<file path="src/rtl/uart_rx.sv">
// UART receiver: start bit, Word_len data bits LSB first, one stop bit, no parity.
// Samples each bit at its centre and hands words out on a valid/ready stream.
module uart_rx #(
  parameter int unsigned clk_rate = 100000000,
  parameter int unsigned Baud     = 115200,
  parameter int unsigned Word_len = 8
) (
  input  logic                clk,
  input  logic                rst,
  input  logic                Uart_rx,
  output logic [Word_len-1:0] rx_data,
  output logic                rx_data_valid,
  input  logic                rx_data_ready,
  output logic                frame_err,
  output logic                overrun_err,
  output logic                rx_busy
);

  localparam int unsigned BAUD_DIV = clk_rate / Baud;
  localparam int unsigned HALF_DIV = BAUD_DIV / 2;
  localparam int unsigned CNT_W    = $clog2(BAUD_DIV) + 1;
  localparam int unsigned BIT_W    = $clog2(Word_len + 1);

  localparam logic [CNT_W-1:0] BAUD_LAST = CNT_W'(BAUD_DIV - 1);
  localparam logic [CNT_W-1:0] HALF_LAST = CNT_W'(HALF_DIV - 1);
  localparam logic [BIT_W-1:0] BIT_LAST  = BIT_W'(Word_len - 1);

  typedef enum logic [2:0] {
    ST_IDLE,
    ST_START,
    ST_DATA,
    ST_STOP,
    ST_BREAK
  } state_e;

  state_e              state_q;
  logic [1:0]          sync_q;
  logic [CNT_W-1:0]    baud_cnt_q;
  logic [BIT_W-1:0]    bit_cnt_q;
  logic [Word_len-1:0] shift_q;
  logic [Word_len-1:0] rx_data_q;
  logic                rx_data_valid_q;
  logic                frame_err_q;
  logic                overrun_err_q;
  logic                rx_busy_q;
  logic                rx_s;

  // Two-flop synchronizer; resets to the idle (high) line level.
  always_ff @(posedge clk) begin
    if (rst) begin
      sync_q <= 2'b11;
    end else begin
      sync_q <= {sync_q[0], Uart_rx};
    end
  end

  assign rx_s = sync_q[1];

  always_ff @(posedge clk) begin
    if (rst) begin
      state_q         <= ST_IDLE;
      baud_cnt_q      <= '0;
      bit_cnt_q       <= '0;
      shift_q         <= '0;
      rx_data_q       <= '0;
      rx_data_valid_q <= 1'b0;
      frame_err_q     <= 1'b0;
      overrun_err_q   <= 1'b0;
      rx_busy_q       <= 1'b0;
    end else begin
      frame_err_q   <= 1'b0;
      overrun_err_q <= 1'b0;
      // Consumer handshake; a delivery later in this block overrides the clear.
      if (rx_data_valid_q && rx_data_ready) begin
        rx_data_valid_q <= 1'b0;
      end

      case (state_q)
        ST_IDLE: begin
          baud_cnt_q <= '0;
          bit_cnt_q  <= '0;
          if (!rx_s) begin
            state_q   <= ST_START;
            rx_busy_q <= 1'b1;
          end
        end

        ST_START: begin
          if (baud_cnt_q == HALF_LAST) begin
            baud_cnt_q <= '0;
            if (rx_s) begin
              state_q   <= ST_IDLE;
              rx_busy_q <= 1'b0;
            end else begin
              state_q <= ST_DATA;
            end
          end else begin
            baud_cnt_q <= baud_cnt_q + CNT_W'(1);
          end
        end

        ST_DATA: begin
          if (baud_cnt_q == BAUD_LAST) begin
            baud_cnt_q <= '0;
            shift_q    <= {rx_s, shift_q[Word_len-1:1]};
            if (bit_cnt_q == BIT_LAST) begin
              bit_cnt_q <= '0;
              state_q   <= ST_STOP;
            end else begin
              bit_cnt_q <= bit_cnt_q + BIT_W'(1);
            end
          end else begin
            baud_cnt_q <= baud_cnt_q + CNT_W'(1);
          end
        end

        // Leaving at mid-stop-bit lets an immediately following start edge be caught.
        ST_STOP: begin
          if (baud_cnt_q == BAUD_LAST) begin
            baud_cnt_q <= '0;
            if (rx_s) begin
              state_q   <= ST_IDLE;
              rx_busy_q <= 1'b0;
              if (!rx_data_valid_q || rx_data_ready) begin
                rx_data_q       <= shift_q;
                rx_data_valid_q <= 1'b1;
              end else begin
                overrun_err_q <= 1'b1;
              end
            end else begin
              frame_err_q <= 1'b1;
              state_q     <= ST_BREAK;
            end
          end else begin
            baud_cnt_q <= baud_cnt_q + CNT_W'(1);
          end
        end

        ST_BREAK: begin
          if (rx_s) begin
            state_q   <= ST_IDLE;
            rx_busy_q <= 1'b0;
          end
        end

        default: begin
          state_q   <= ST_IDLE;
          rx_busy_q <= 1'b0;
        end
      endcase
    end
  end

  assign rx_data       = rx_data_q;
  assign rx_data_valid = rx_data_valid_q;
  assign frame_err     = frame_err_q;
  assign overrun_err   = overrun_err_q;
  assign rx_busy       = rx_busy_q;

endmodule

</file>
<file path="config.mk">
export PLATFORM = asap7
export DESIGN_NAME = uart_rx
export DESIGN_NICKNAME = d
export VERILOG_FILES = /design/src/rtl/uart_rx.sv
export SDC_FILE = /design/constraint.sdc
export NUM_CORES = 1
export LEC_CHECK = 0
export BUFFER_PORTS_ARGS = -buffer_cell BUFx4_ASAP7_75t_R
export CAP_MARGIN = 30
export CORE_ASPECT_RATIO = 1.75
export CORE_MARGIN = 0.75
export CORE_UTILIZATION = 55
export CORNER = TC
export CTS_BUF_LIST = BUFx4_ASAP7_75t_R
export DETAILED_ROUTE_END_ITERATION = 10
export PLACE_DENSITY = 0.76
export RECOVER_POWER = 50
export SLEW_MARGIN = 20
export SYNTH_ARGS = -nofsm -noshare
export SYNTH_HDL_FRONTEND = slang
export SYNTH_SLANG_ARGS = --single-unit
</file>
<file path="constraint.sdc">
# times in ps, capacitances in fF
create_clock -name clk -period 290 [get_ports clk]
set_input_delay 14.5 -clock clk [delete_from_list [all_inputs] [get_ports clk]]
set_output_delay 14.5 -clock clk [all_outputs]
set_load 0.5 [all_outputs]
</file>
<file path="asap7_excerpts/config.mk">
# Excerpt of asap7/config.mk
# The design's config.mk overrides what is set with ?=.
export DONT_USE_CELLS          = *x1p*_ASAP7* *xp*_ASAP7*
export DONT_USE_CELLS          += SDF* ICG*
export MIN_ROUTING_LAYER       ?= M2
export MIN_CLK_ROUTING_LAYER   ?= M4
export MAX_ROUTING_LAYER       ?= M7
</file>
<file path="asap7_excerpts/tech.lef">
# Excerpt of asap7/lef/asap7_tech_1x_201209.lef
LAYER M1
  TYPE ROUTING ;
  DIRECTION VERTICAL ;
  PITCH 0.036 ;
  WIDTH 0.018 ;
END M1
LAYER M2
  TYPE ROUTING ;
  DIRECTION HORIZONTAL ;
  WIDTH 0.018 ;
  PITCH 0.045 0.036 ;
END M2
LAYER M3
  TYPE ROUTING ;
  DIRECTION VERTICAL ;
  PITCH 0.036 ;
  WIDTH 0.018 ;
END M3
LAYER M4
  TYPE ROUTING ;
  DIRECTION HORIZONTAL ;
  PITCH 0.048 ;
  WIDTH 0.024 ;
END M4
LAYER M5
  TYPE ROUTING ;
  DIRECTION VERTICAL ;
  PITCH 0.048 ;
  WIDTH 0.024 ;
END M5
LAYER M6
  TYPE ROUTING ;
  DIRECTION HORIZONTAL ;
  PITCH 0.064 ;
  WIDTH 0.032 ;
END M6
LAYER M7
  TYPE ROUTING ;
  DIRECTION VERTICAL ;
  PITCH 0.064 ;
  WIDTH 0.032 ;
  TYPE ROUTING ;
  DIRECTION VERTICAL ;
END M7
# Excerpt of asap7/lef/asap7sc7p5t_28_R_1x_220121a.lef
SITE asap7sc7p5t
  CLASS CORE ;
  SIZE 0.054 BY 0.270 ;
END asap7sc7p5t
</file>
<file path="asap7_excerpts/setRC.tcl">
# Excerpt of asap7/setRC.tcl
# Resistance in kohm and capacitance in fF, per um of wire. Final timing uses extracted values instead.
set_layer_rc -layer M2 -resistance 4.62311E-02 -capacitance 1.84542E-01
set_layer_rc -layer M3 -resistance 3.63251E-02 -capacitance 1.53955E-01
set_layer_rc -layer M4 -resistance 2.03083E-02 -capacitance 1.89434E-01
set_layer_rc -layer M5 -resistance 1.93005E-02 -capacitance 1.71593E-01
set_layer_rc -layer M6 -resistance 1.18619E-02 -capacitance 1.76146E-01
set_layer_rc -layer M7 -resistance 1.25311E-02 -capacitance 1.47030E-01
set_wire_rc -signal -resistance 3.23151E-02 -capacitance 1.73323E-01
set_wire_rc -clock -resistance 5.13971E-02 -capacitance 1.44549E-01
</file>
<file path="asap7_excerpts/cells.lib">
/* An excerpt, not the whole library; the values are those that the flow read. It holds, for a
   selection of cell families, the type with the most total area after synthesis (run 1). It also
   covers part of the worst setup path after synthesis (run 1). Some of that path's arcs have their
   delay table, in full. Further tables are examples, with their first few index points only. All
   files have the units and conditions of the first. Everything else is left out. */
/* asap7/lib/NLDM/asap7sc7p5t_INVBUF_RVT_TT_nldm_220122.lib.gz */
library (asap7sc7p5t_INVBUF_RVT_TT_nldm_211120) {
  delay_model : table_lookup;
  capacitive_load_unit (1,ff);
  leakage_power_unit : "1pW";
  time_unit : "1ps";
  voltage_unit : "1V";
  input_threshold_pct_fall : 50;
  input_threshold_pct_rise : 50;
  nom_temperature : 25;
  nom_voltage : 0.7;
  output_threshold_pct_fall : 50;
  output_threshold_pct_rise : 50;
  slew_lower_threshold_pct_fall : 10;
  slew_lower_threshold_pct_rise : 10;
  slew_upper_threshold_pct_fall : 90;
  slew_upper_threshold_pct_rise : 90;
  operating_conditions (PVT_0P7V_25C) {
    process : 1;
    temperature : 25;
    voltage : 0.7;
  }
  lu_table_template (delay_template_7x7_x1) {
    variable_1 : input_net_transition;
    variable_2 : total_output_net_capacitance;
  }
  cell (BUFx3_ASAP7_75t_R) {
    area : 0.08748;
    pin (Y) {
      direction : output;
      function : "A";
      timing () {
        related_pin : "A";
        timing_sense : positive_unate;
        timing_type : combinational;
        cell_fall (delay_template_7x7_x1) {
          index_1 ("5, 10, 20, 40, 80, 160, 320");
          index_2 ("1.44, 2.88, 5.76, 11.52, 23.04, 46.08, 92.16");
          values ( \
            "16.6395, 18.8667, 22.6254, 29.2754, 41.9648, 67.0208, 116.975", \
            "18.3329, 20.5664, 24.3236, 30.9962, 43.6936, 68.7655, 118.733", \
            "22.0225, 24.2364, 27.9728, 34.4761, 47.1618, 72.2073, 122.171", \
            "28.2286, 30.5576, 34.4179, 41.1153, 53.6814, 78.6843, 128.637", \
            "36.802, 39.3076, 43.3931, 50.3196, 63.009, 88.0221, 137.98", \
            "48.5232, 51.374, 55.7983, 62.9923, 75.8811, 100.929, 150.946", \
            "64.3952, 67.6884, 72.6856, 80.5673, 93.6845, 118.575, 168.232" \
          );
        }
      }
    }
    pin (A) {
      direction : input;
      capacitance : 0.62959;
      rise_capacitance : 0.62959;
      fall_capacitance : 0.629566;
    }
  }
  cell (INVx1_ASAP7_75t_R) {
    area : 0.04374;
    leakage_power () {
      value : 51.1588;
    }
    pin (Y) {
      direction : output;
      function : "!A";
    }
    pin (A) {
      direction : input;
      capacitance : 0.619928;
      rise_capacitance : 0.619928;
      fall_capacitance : 0.619647;
    }
  }
}
/* asap7/lib/NLDM/asap7sc7p5t_OA_RVT_TT_nldm_211120.lib.gz */
library (asap7sc7p5t_OA_RVT_TT_nldm_211120) {
  power_lut_template (power_template_7x7_x1) {
    variable_1 : input_transition_time;
    variable_2 : total_output_net_capacitance;
  }
  cell (OA211x2_ASAP7_75t_R) {
    area : 0.11664;
    leakage_power () {
      value : 158.446;
    }
    pin (Y) {
      direction : output;
      function : "(A1 * B * C) + (A2 * B * C)";
      internal_power () {
        related_pin : "C";
        when : "(!A1 * A2 * B)";
        rise_power (power_template_7x7_x1) {
          index_1 ("5, 10");
          index_2 ("1.44, 2.88, 5.76");
          values ( \
            "0.182451, 0.188444, 0.196101", \
            "0.18054, 0.186668, 0.194851" \
          );
        }
      }
    }
    pin (A1) {
      direction : input;
      capacitance : 0.488092;
      rise_capacitance : 0.483123;
      fall_capacitance : 0.488092;
    }
    pin (A2) {
      direction : input;
      capacitance : 0.516908;
      rise_capacitance : 0.516651;
      fall_capacitance : 0.516908;
    }
    pin (B) {
      direction : input;
      capacitance : 0.393812;
      rise_capacitance : 0.393812;
      fall_capacitance : 0.387549;
    }
    pin (C) {
      direction : input;
      capacitance : 0.404454;
      rise_capacitance : 0.404454;
      fall_capacitance : 0.395856;
    }
  }
}
/* asap7/lib/NLDM/asap7sc7p5t_SEQ_RVT_TT_nldm_220123.lib */
library (asap7sc7p5t_SEQ_RVT_TT_nldm_220123) {
  power_lut_template (passive_power_template_7x1) {
    variable_1 : input_transition_time;
  }
  cell (DFFHQNx1_ASAP7_75t_R) {
    area : 0.2916;
    leakage_power () {
      value : 229.737;
    }
    pin (QN) {
      direction : output;
      function : "IQN";
    }
    pin (CLK) {
      direction : input;
      capacitance : 0.474736;
      rise_capacitance : 0.474467;
      fall_capacitance : 0.474736;
      internal_power () {
        when : "(!D * !QN)";
        fall_power (passive_power_template_7x1) {
          index_1 ("5, 10");
          values ( \
            "0.573837, 0.570405" \
          );
        }
      }
    }
    pin (D) {
      direction : input;
      capacitance : 0.558822;
      rise_capacitance : 0.558822;
      fall_capacitance : 0.555706;
    }
    ff (IQN,IQNN) {
      clocked_on : "CLK";
      next_state : "!D";
    }
  }
}
/* asap7/lib/NLDM/asap7sc7p5t_SIMPLE_RVT_TT_nldm_211120.lib.gz */
library (asap7sc7p5t_SIMPLE_RVT_TT_nldm_211120) {
  lu_table_template (delay_template_7x7_x1) {
    variable_1 : input_net_transition;
    variable_2 : total_output_net_capacitance;
  }
  cell (NAND2x1_ASAP7_75t_R) {
    area : 0.08748;
    leakage_power () {
      value : 91.2355;
    }
    pin (Y) {
      direction : output;
      function : "(!A) + (!B)";
    }
    pin (A) {
      direction : input;
      capacitance : 0.990183;
      rise_capacitance : 0.990183;
      fall_capacitance : 0.953971;
    }
    pin (B) {
      direction : input;
      capacitance : 0.990331;
      rise_capacitance : 0.988843;
      fall_capacitance : 0.990331;
    }
  }
  cell (OR2x2_ASAP7_75t_R) {
    area : 0.08748;
    pin (Y) {
      direction : output;
      function : "(A) + (B)";
      timing () {
        related_pin : "A";
        timing_sense : positive_unate;
        timing_type : combinational;
        cell_fall (delay_template_7x7_x1) {
          index_1 ("5, 10, 20, 40, 80, 160, 320");
          index_2 ("1.44, 2.88, 5.76, 11.52, 23.04, 46.08, 92.16");
          values ( \
            "23.2918, 26.7255, 32.4017, 42.4112, 61.4513, 99.0137, 173.956", \
            "24.6665, 28.09, 33.7801, 43.8243, 62.8844, 100.444, 175.38", \
            "27.2694, 30.695, 36.3814, 46.4346, 65.4767, 103.042, 177.969", \
            "31.9169, 35.3714, 41.1203, 51.1075, 70.1353, 107.706, 182.579", \
            "38.7276, 42.3863, 48.3044, 58.5858, 77.6791, 115.239, 190.132", \
            "48.0485, 51.9842, 58.2556, 68.774, 88.0652, 125.72, 200.74", \
            "60.8858, 65.2665, 72.0401, 82.9915, 102.564, 140.017, 214.952" \
          );
        }
      }
    }
    pin (A) {
      direction : input;
      capacitance : 0.506717;
      rise_capacitance : 0.495458;
      fall_capacitance : 0.506717;
    }
    pin (B) {
      direction : input;
      capacitance : 0.520764;
      rise_capacitance : 0.520764;
      fall_capacitance : 0.519559;
    }
  }
}
</file>
### Cells and area after synthesis (run 1), for the excerpt's cell types

Cells by type:

| cell | count | total area (um2) |
|---|---|---|
| DFFHQNx1 | 40 | 11.664 |
| OA211x2 | 21 | 2.449 |
| NAND2x1 | 26 | 2.274 |
| INVx1 | 35 | 1.531 |
| OR2x2 | 7 | 0.612 |
| BUFx3 | 2 | 0.175 |
| other types (31) | 87 | 10.089 |
| total | 218 | 28.796 |

### Worst setup path after synthesis (run 1), arc by arc

No wires, ideal clock.

| launch | value |
|---|---|
| path type | reg-to-reg |
| launch clock arrival | 0.0 ps |

Arc by arc:

| cell | timing arc | edges | slew at the input (ps) | fanout | output load (fF) | arc delay (ps) |
|---|---|---|---|---|---|---|
| DFFHQNx1 | CLK->QN | rise->fall | 0.0 | 5 | 3.85 | 61.4 |
| OR2x2 | A->Y | fall->fall | 41.1 | 2 | 1.07 | 31.2 |
| OR5x1 | E->Y | fall->fall | 10.7 | 1 | 0.63 | 46.1 |
| BUFx3 | A->Y | fall->fall | 15.7 | 7 | 4.59 | 24.9 |
| OR4x1 | D->Y | fall->fall | 15.0 | 2 | 1.51 | 43.0 |
| XOR2x2 | B->Y | fall->rise | 19.8 | 1 | 0.53 | 35.3 |
| AND2x2 | B->Y | rise->rise | 9.1 | 1 | 0.56 | 18.5 |

| end of the path | value |
|---|---|
| arrival time | 260.4 ps |
| data required time | 272.6 ps |
| slack | 12.2 ps |

==> flow_summary_export.csv, run 1 <==
group,metric,value,unit
worst_hold_path,hold_start,"Uart_rx",
setup_path,cpMaxStageDelayCell,"DFFHQNx1",
outcome,status,"completed",
setup_path,path_buf_inv,0,
run,drv_cap,0,
synth,netlist_instances,218,
cells_and_area,antenna_cells,0,
cts,cts_resized,0,
synth,synth_area_leaders,"DFFHQNx1 41%, OA211x2 8.5%, NAND2x1 7.9%",
cts,clock_latency,56,ps
cells_and_area,drive_gt1_share,35.6,%
power_and_ir_drop,p_per_area,8060,nW/µm²
floorplanning,floorplan.initialDensity,55.9,%
global_routing,grt_max_degree,18,
timing,period_needed,270,ps
timing,max_freq,3.70,GHz
synth,synth_cell_types,37,
synth,synth_top_area_share,40.5,%
floorplanning,die_h,11.1,µm
routing,post_drt_wl_per_cell,1.47,µm
setup_path,worstSetupPathType,"flip-flop to flip-flop",
setup_path,r2r_end,"baud_cnt_q[9]",
cts,htreeDepth,2,
global_routing,grt_pass1_wl,788,µm
worst_hold_path,hp-class,"primary input to flip-flop",
timing,finClkSkew,4.13,ps
cts,cts.sinks,40,
setup_path,crit_path_max_incr_delay,70,ps
synth,ys_ff_latch,40,
timing,hold_viol,0,
power_and_ir_drop,p_leak,32.2,nW
synth,synth_area,28.8,µm²
setup_path,rr_startpoint,"baud_cnt_q[3]",
cts,cts_tree,"built",
timing,worst_slew_pin_slew,75.7,ps
floorplanning,rows,35,
cts,cts-root-buf,"BUFx4",
routing,drtIter0Drc,55,
cells_and_area,fin_area,33.2,µm²
routing,drc,0,
timing,finalSetupViolCount,0,
cells_and_area,register_area,11.7,µm²
setup_path,setup.worst_path.start_class,"flip-flop",
setup_path,crit_path_end_kind,"flip-flop",
floorplanning,dieArea,77.2,µm²
global_routing,grt_usage,7.93,%
cells_and_area,multiInputGateArea,14.1,µm²
synth,synth.avg_cell_area,0.132,µm²
power_and_ir_drop,ir_worst_vdd,4.45,mV
global_routing,grt_overflow,0,
worst_hold_path,min_path_cells,3,
routing,drt_wl_total,470,µm
floorplanning,io_pins,16,
cts,cts_setup_buffers,0,
synth,synth_top_area_cell,"DFFHQNx1",
setup_path,rrSetupSlack,20,ps
place,place_area,32.3,µm²
routing,vias_per_cell,6.05,
routing,m2_length,146,µm
cells_and_area,fill_cells,293,
synth,syn_nets,222,
floorplanning,dieWidth,6.97,µm
setup_path,crit_chain,"OR2x2, OR5x1, OR4x1, XOR2x2, AND2x2",
place,hpwl,363,µm
place,portBuffers,15,
setup_path,crit_family,"simple AND/OR/NAND/NOR gates",
routing,vias,1935,
place,gp_congestion,0.533,
cts,clk_pin_slew,22,ps
cts,ctsLongestPathBuffers,2,
cts,cts_buffers,5,
synth,ys_seq_area_share,40.5,%
cells_and_area,layout_common_cells,"40 x DFFHQNx1, 35 x INVx1, 26 x NAND2x1, 21 x OA211x2, 19 x BUFx4",
routing,dr_wl_m3,281,µm
setup_path,required,335,ps
timing,setup-tns-final,0,ps
setup_path,r2r_cells,5,
cells_and_area,nets,253,
routing,wl_m4,23,µm
setup_path,cp_max_fo,5,
worst_hold_path,whs_endpoint,"sync_q[0]",
synth,yosys_warnings,1,
routing,ant_nets,0,
cells_and_area,layout_commonest_cell,"DFFHQNx1",
global_routing,grt_pass1_vias,1867,
setup_path,arrival,315,ps
timing,grt_setup_unrepaired,"no",
routing,drtPass1Iterations,4,
timing,maxSlewViolCount,0,
setup_path,critPathLaunch,"baud_cnt_q[3]",
floorplanning,core_area,51.5,µm²
timing,slew_headroom,76.3,%
timing,period_share,93.2,%
cells_and_area,syn_to_final_growth,15.4,%
## kinds of logic (layout without fill, tap and decap cells)
kind of cell,count (synthesis),count (layout),share of synthesized area [%]
AO/OA/AOI/OAI,41,41,17.5
XOR/XNOR,4,4,2.28
AND/OR/NAND/NOR,86,86,29.2
buffers and inverters,47,79,10.5
flip-flops,40,40,40.5
## layer usage
layer  vias up  share of wire [%]  track usage (%)
M1         801                  -                -
M2        1033                 31             13.3
M3          82                 60             19.2
M7           -                  0                0
M5           0                4.0             3.58
M4          19                4.9             1.78
M6           0                  0                0
## power breakdown
| group | switching [mW] | internal, mW |
|---|---|---|
| sequential | 0.000835 | 0.164 |
| clock | 0.0527 | 0.0344 |
| combinational | 0.00850 | 0.00792 |
| total | 0.0620 | 0.206 |
## worst min-delay path: stages
cell   delay, ps
BUFx2         15
BUFx4         24
OR2x2         22
## flip-flops by register name, summed over array words and instances, names as in the netlist
signal,flops
frame_err,1
bit_cnt_q,4
state_q,3
baud_cnt_q,11
rx_busy,1
rx_data,8
overrun_err,1
rx_data_valid,1
sync_q,2
shift_q,8
## cells in the mapped netlist, drive strengths merged
master and instances:
AND5 3, AOI22 1, AO31 1, OA211 21, AOI21 2, XOR2 2, OR5 3, AND3 11
AO33 1, OAI21 3, AND2 7, OAI22 1, NOR2 6, NAND3 1, OR4 8, OR2 8
OA22 1, OA31 1, AO21 6, AND4 3, OR3 8, INV 36, OA21 1, NAND2 26
NOR3 2, BUF 11, DFFHQN 40, XNOR2 2, AOI211 2
## stage by stage
step / total power [mW] / utilization (%) / worst slack (ps) / hold slack (ps) / instances
4_1_cts: 0.270 / 64.6 / 21.0 / 3.15 / 320
6_report: 0.268 / 64.5 / 19.6 / 4.47 / 320
3_5_place_dp: 0.187 / 62.6 / 20.2 / 45.4 / 307
3_3_place_gp: 0.187 / 62.6 / 21.6 / 45.4 / 307
2_1_floorplan: 0.183 / - / 12.2 / 24.6 / 218
5_1_grt: 0.274 / 64.5 / 11.6 / 3.10 / 320
## final cells by class
class                   count  share of cell area (%)
well taps                  70                    6.14
clock buffers               5                    1.54
inverters                  36                    4.82
repair buffers             35                    9.43
multi-input cells         131                    42.4
flip-flops and latches     40                    35.1
clock inverters             3                   0.570
## worst max path at each step
stage	endpoint	slack, ps	cells past startpoint
floorplan	baud_cnt_q[9]	12	6
global placement	baud_cnt_q[9]	22	5
detailed placement	baud_cnt_q[9]	20	5
CTS	baud_cnt_q[9]	21	5
global route	baud_cnt_q[9]	12	5
finish	baud_cnt_q[9]	20	5
## what timing repair did
item	CTS	global route
hold buffers	5	0
hold endpoints to repair	5	0
setup endpoints to repair	0	0
Power figures use the tool's default switching activity.
==> inputs of run 2 (changes only) <==
PLACE_DENSITY = not set   (was 0.76)
PLACE_DENSITY_LB_ADDON = 0.08   (was not set)
==> run 2 against run 1 <==
Against the previous run: via count up 2.6%; total power about the same; critical path depth grew 1; clock skew shrank 0.71 ps; sequential cell count unchanged; routed wire length grew 7.2%; combinational power fell by 4%; sequential power hardly changed; die area stayed put; critical path type unchanged; largest cell class unchanged.
==> flow_summary_export.csv, run 2 (same netlist as run 1, synthesis figures left out) <==
group,metric,value,unit
timing,max_freq,3.64,GHz
cells_and_area,layout_common_cells,"40 x DFFHQNx1, 35 x INVx1, 26 x NAND2x1, 21 x OA211x2, 19 x BUFx4",
routing,vias_per_cell,6.26,
floorplanning,dieArea,77.2,µm²
floorplanning,io_pins,16,
timing,period_needed,274,ps
floorplanning,die_h,11.1,µm
cts,cts-root-buf,"BUFx4",
timing,maxSlewViolCount,0,
cells_and_area,largest_reg_flops,11,
floorplanning,rows,35,
run,drv_cap,0,
setup_path,cp_max_fo,16,
floorplanning,dieWidth,6.97,µm
cells_and_area,antenna_cells,0,
setup_path,setup.worst_path.start_class,"flip-flop",
routing,post_drt_wl_per_cell,1.59,µm
timing,setup-tns-final,0,ps
cts,clk_pin_slew,24,ps
cts,clock_latency,56,ps
worst_hold_path,hp-class,"primary input to flip-flop",
setup_path,crit_path_end_kind,"flip-flop",
cts,cts_buffers,5,
cells_and_area,drive_gt1_share,34.8,%
setup_path,arrival,319,ps
global_routing,grt_pass1_vias,1981,
timing,grt_setup_unrepaired,"no",
power_and_ir_drop,p_per_area,8120,nW/µm²
cts,htreeDepth,2,
timing,hold_viol,0,
setup_path,rrSetupSlack,16,ps
timing,slew_headroom,78.9,%
floorplanning,core_area,51.5,µm²
cells_and_area,final_core_util,64.0,%
power_and_ir_drop,ir_worst_vdd,6.25,mV
global_routing,grt_pass1_wl,835,µm
routing,vias,1986,
timing,finalSetupViolCount,0,
cells_and_area,syn_to_final_growth,14.6,%
setup_path,required,334,ps
routing,drtIter0Drc,42,
cells_and_area,largest_register,"baud_cnt_q",
cells_and_area,layout_commonest_cell,"DFFHQNx1",
place,hpwl,391,µm
floorplanning,floorplan.initialDensity,55.9,%
cts,ctsLongestPathBuffers,2,
power_and_ir_drop,p_leak,31.8,nW
place,gp_congestion,0.544,
global_routing,grt_overflow,0,
global_routing,grt_usage,8.31,%
routing,drt_wl_total,504,µm
cells_and_area,nets,250,
timing,period_share,94.7,%
cts,cts_tree,"built",
routing,drtPass1Iterations,2,
outcome,status,"completed",
global_routing,grt_max_degree,21,
routing,ant_nets,0,
routing,drc,0,
setup_path,worstSetupPathType,"flip-flop to flip-flop",
cts,cts.sinks,40,
timing,worst_slew_pin_slew,67.6,ps
timing,finClkSkew,3.42,ps
place,portBuffers,15,
run 2: worst paths after layout:
| path | startpoint | end | cells after the start |
|---|---|---|---|
| worst max register to register | baud_cnt_q[1] | rx_data[7] | 6 |
| worst min-delay path | Uart_rx | sync_q[0] | 3 |
| worst max-delay path | baud_cnt_q[1] | rx_data[7] | 6 |
| worst min register to register | sync_q[0] | sync_q[1] | 1 |
run 2: cell type report:
type	count	area, µm²
Inverter	36	1.60
Sequential cell	40	11.7
Fill cell	281	18.5
Tap cell	70	2.04
Clock buffer	5	0.510
Multi-Input combinational cell	131	14.1
Clock inverter	3	0.190
Timing Repair Buffer	32	2.89
run 2: report_power, final:
| part | internal [mW] | switching, mW | leakage (nW) |
|---|---|---|---|
| sequential | 0.164 | 0.00113 | 8.76 |
| clock | 0.0344 | 0.0530 | 0.776 |
| combinational | 0.00746 | 0.00818 | 22.2 |
run 2: critical path, cell delays in order, from the launching register on:
cell	delay (ps)
DFFHQNx1	70
OR2x2	36
OR3x1	37
OR4x1	39
BUFx3	34
NAND2x1	17
OA211x2	28
run 2: per-stage QoR:
step / hold slack [ps] / instance area [µm²] / power (mW) / std cells / worst slack (ps)
2_1_floorplan: 24.6 / 28.8 / 0.183 / 218 / 12.2
3_3_place_gp: 45.3 / 32.0 / 0.186 / 304 / 18.4
3_5_place_dp: 46.2 / 32.0 / 0.187 / 304 / 15.5
4_1_cts: 0.718 / 33.1 / 0.270 / 317 / 16.7
5_1_grt: 0.903 / 33.0 / 0.275 / 317 / 10.2
6_report: 2.43 / 33.0 / 0.268 / 317 / 15.5
run 2: routing by layer:
| layer | vias up | track usage (%) | routed length [µm] |
|---|---|---|---|
| M3 | 85 | 21.5 | 316 |
| M4 | 19 | 1.67 | 18 |
| M1 | 794 | - | - |
| M5 | 0 | 2.66 | 14 |
| M6 | 0 | 0 | 0 |
| M7 | - | 0 | 0 |
| M2 | 1088 | 13.4 | 153 |
run 2: repair_timing:
action	4_1_cts	5_1_grt
setup buffers	0	0
hold endpoints to repair	5	0
gates resized for setup	0	0
hold buffers	5	0
==> inputs of run 3 (changes only) <==
ABC_AREA = 1   (was not set)
REMOVE_ABC_BUFFERS = 1   (was not set)
==> run 3 against run 2 <==
Against the previous run: sequential cell count is the same; final cell count up 16%; worst setup slack better by 2.9 ps; critical endpoint is now rx_data[2]; largest cell class unchanged.
==> flow_summary_export.csv, run 3 <==
group,metric,value,unit
cts,cts_setup_buffers,0,
timing,setup-tns-final,0,ps
cells_and_area,syn_to_final_growth,12.7,%
global_routing,grt_pass1_wl,935,µm
cells_and_area,nets,298,
global_routing,grt_pass1_vias,2107,
synth,synth_area_leaders,"DFFHQNx1 35%, AOI21x1 9.1%, NOR2x1 8.4%",
floorplanning,floorplan.initialDensity,57.3,%
cells_and_area,layout_common_cells,"45 x INVx1, 40 x DFFHQNx1, 32 x NOR2x1, 26 x AOI21x1, 23 x NAND2x1",
synth,ys_ff_latch,40,
setup_path,setup.worst_path.start_class,"flip-flop",
synth,yosys_warnings,1,
routing,post_drt_wl_per_cell,1.48,µm
synth,synth.avg_cell_area,0.124,µm²
timing,maxSlewViolCount,0,
place,place_area,36.8,µm²
routing,drc,0,
setup_path,rr_startpoint,"baud_cnt_q[8]",
worst_hold_path,hp-class,"primary input to flip-flop",
worst_hold_path,min_path_cells,3,
floorplanning,dieWidth,7.39,µm
setup_path,required,332,ps
cells_and_area,largest_reg_flops,11,
timing,period_needed,272,ps
cts,cts.sinks,40,
cts,clock_latency,57,ps
synth,synthFlopType,"DFFHQNx1",
timing,setup_slack,18.4,ps
power_and_ir_drop,p_leak,34.0,nW
setup_path,crit_family,"simple AND/OR/NAND/NOR gates",
routing,vias,2093,
timing,finalSetupViolCount,0,
cts,clk_pin_slew,24,ps
global_routing,grt_usage,8.79,%
floorplanning,rows,37,
run,drv_cap,0,
cells_and_area,final_core_util,64.6,%
worst_hold_path,whs_endpoint,"sync_q[0]",
cells_and_area,largest_register,"baud_cnt_q",
cells_and_area,antenna_cells,0,
setup_path,crit_path_end_kind,"flip-flop",
power_and_ir_drop,p_per_area,11800,nW/µm²
cts,cts_resized,0,
setup_path,crit_path_max_incr_delay,69,ps
timing,finClkSkew,2.94,ps
synth,async_reset_ff_share,0,%
synth,synth_top_area_cell,"DFFHQNx1",
routing,ant_nets,0,
global_routing,grt_max_degree,27,
timing,worst_slew_pin_slew,161,ps
synth,ys_seq_area_share,34.9,%
setup_path,cpMaxStageDelayCell,"DFFHQNx1",
cts,ctsLongestPathBuffers,2,
synth,synth_top_area_share,34.9,%
outcome,status,"completed",
setup_path,cp_max_fo,17,
floorplanning,io_pins,16,
place,gp_congestion,0.485,
timing,hold_viol,0,
timing,grt_setup_unrepaired,"no",
cells_and_area,layout_commonest_cell,"INVx1",
setup_path,r2r_cells,6,
power_and_ir_drop,ir_worst_vdd,7.46,mV
cts,cts-root-buf,"BUFx4",
setup_path,rrSetupSlack,18,ps
synth,netlist_instances,269,
cts,cts_tree,"built",
routing,vias_per_cell,5.67,
place,portBuffers,15,
timing,max_freq,3.68,GHz
cts,cts_buffers,5,
setup_path,path_buf_inv,0,
routing,drt_wl_total,545,µm
setup_path,crit_chain,"NOR2x1, NAND2x1, NOR3x1, NAND2x2, OAI21x1, AOI21x1",
setup_path,path_depth,6,
place,pre_cts_ws,21.2,ps
cts,cts_hold_buf,2,
synth,synth_most_common_cell,"INVx1",
synth,synth_cell_types,28,
floorplanning,core_area,58.3,µm²
synth,synth_area,33.4,µm²
setup_path,worstSetupPathType,"flip-flop to flip-flop",
floorplanning,dieArea,87.2,µm²
timing,period_share,93.6,%
cts,htreeDepth,2,
place,hpwl,434,µm
timing,slew_headroom,49.6,%
cells_and_area,fin_area,37.6,µm²
worst_hold_path,hold_start,"Uart_rx",
setup_path,arrival,314,ps
floorplanning,die_h,11.8,µm
synth,synthTopCellsByCount,"44 x INVx1, 40 x DFFHQNx1, 32 x NOR2x1, 26 x AOI21x1, 23 x NAND2x1",
cells_and_area,drive_gt1_share,23.7,%
routing,drtPass1Iterations,3,
global_routing,grt_overflow,0,
setup_path,r2r_end,"rx_data[2]",
routing,drtIter0Drc,21,
run 3: worst register-to-register path, stage by stage, from the launching register on:
cell and delay (ps):
DFFHQNx1 69, NOR2x1 28, NAND2x1 31, NOR3x1 37
NAND2x2 53, OAI21x1 23, AOI21x1 15
run 3: stage by stage:
| stage | instances | total power, mW | hold WS (ps) |
|---|---|---|---|
| after floorplan | 259 | 0.326 | 9.21 |
| after global placement | 359 | 0.354 | 46.3 |
| after detailed placement | 359 | 0.355 | 47.8 |
| after CTS | 369 | 0.446 | 1.50 |
| after global routing | 369 | 0.458 | 0.000569 |
| final | 369 | 0.442 | 2.77 |
run 3: layer usage:
layer | up-vias | global-route usage (%) | wire (µm)
M7 | - | 0 | 0
M6 | 0 | 0 | 0
M2 | 1121 | 16.1 | 178
M5 | 0 | 3.14 | 17
M1 | 904 | - | -
M3 | 53 | 20.7 | 331
M4 | 15 | 2.01 | 19
run 3: how the worst max path moves through the flow:
| stage | from | to | slack, ps |
|---|---|---|---|
| finish | baud_cnt_q[8] | rx_data[2] | 18 |
| global route | baud_cnt_q[8] | rx_data[2] | 8 |
| CTS | baud_cnt_q[8] | baud_cnt_q[0] | 21 |
| detailed placement | baud_cnt_q[8] | baud_cnt_q[4] | 21 |
| global placement | baud_cnt_q[8] | baud_cnt_q[1] | 24 |
| floorplan | state_q[2] | bit_cnt_q[0] | -14 |
run 3: cell families after synthesis:
logic type | synth area share [%]
simple gates | 30.1
compound gates | 21.8
buf+inv | 10.3
flops | 34.9
xor+xnor | 2.88
run 3: layout make-up:
cell class                      count  area, µm²
Multi-Input combinational cell    171       18.3
Fill cell                         364       20.6
Inverter                           48       2.17
Tap cell                           74       2.16
Sequential cell                    40       11.7
Clock buffer                        6      0.612
Timing Repair Buffer               28       2.60
Clock inverter                      2      0.146
run 3: where the power goes:
| group | internal, mW | switching [mW] |
|---|---|---|
| registers | 0.176 | 0.0113 |
| clock network | 0.0399 | 0.0560 |
| logic | 0.0582 | 0.101 |
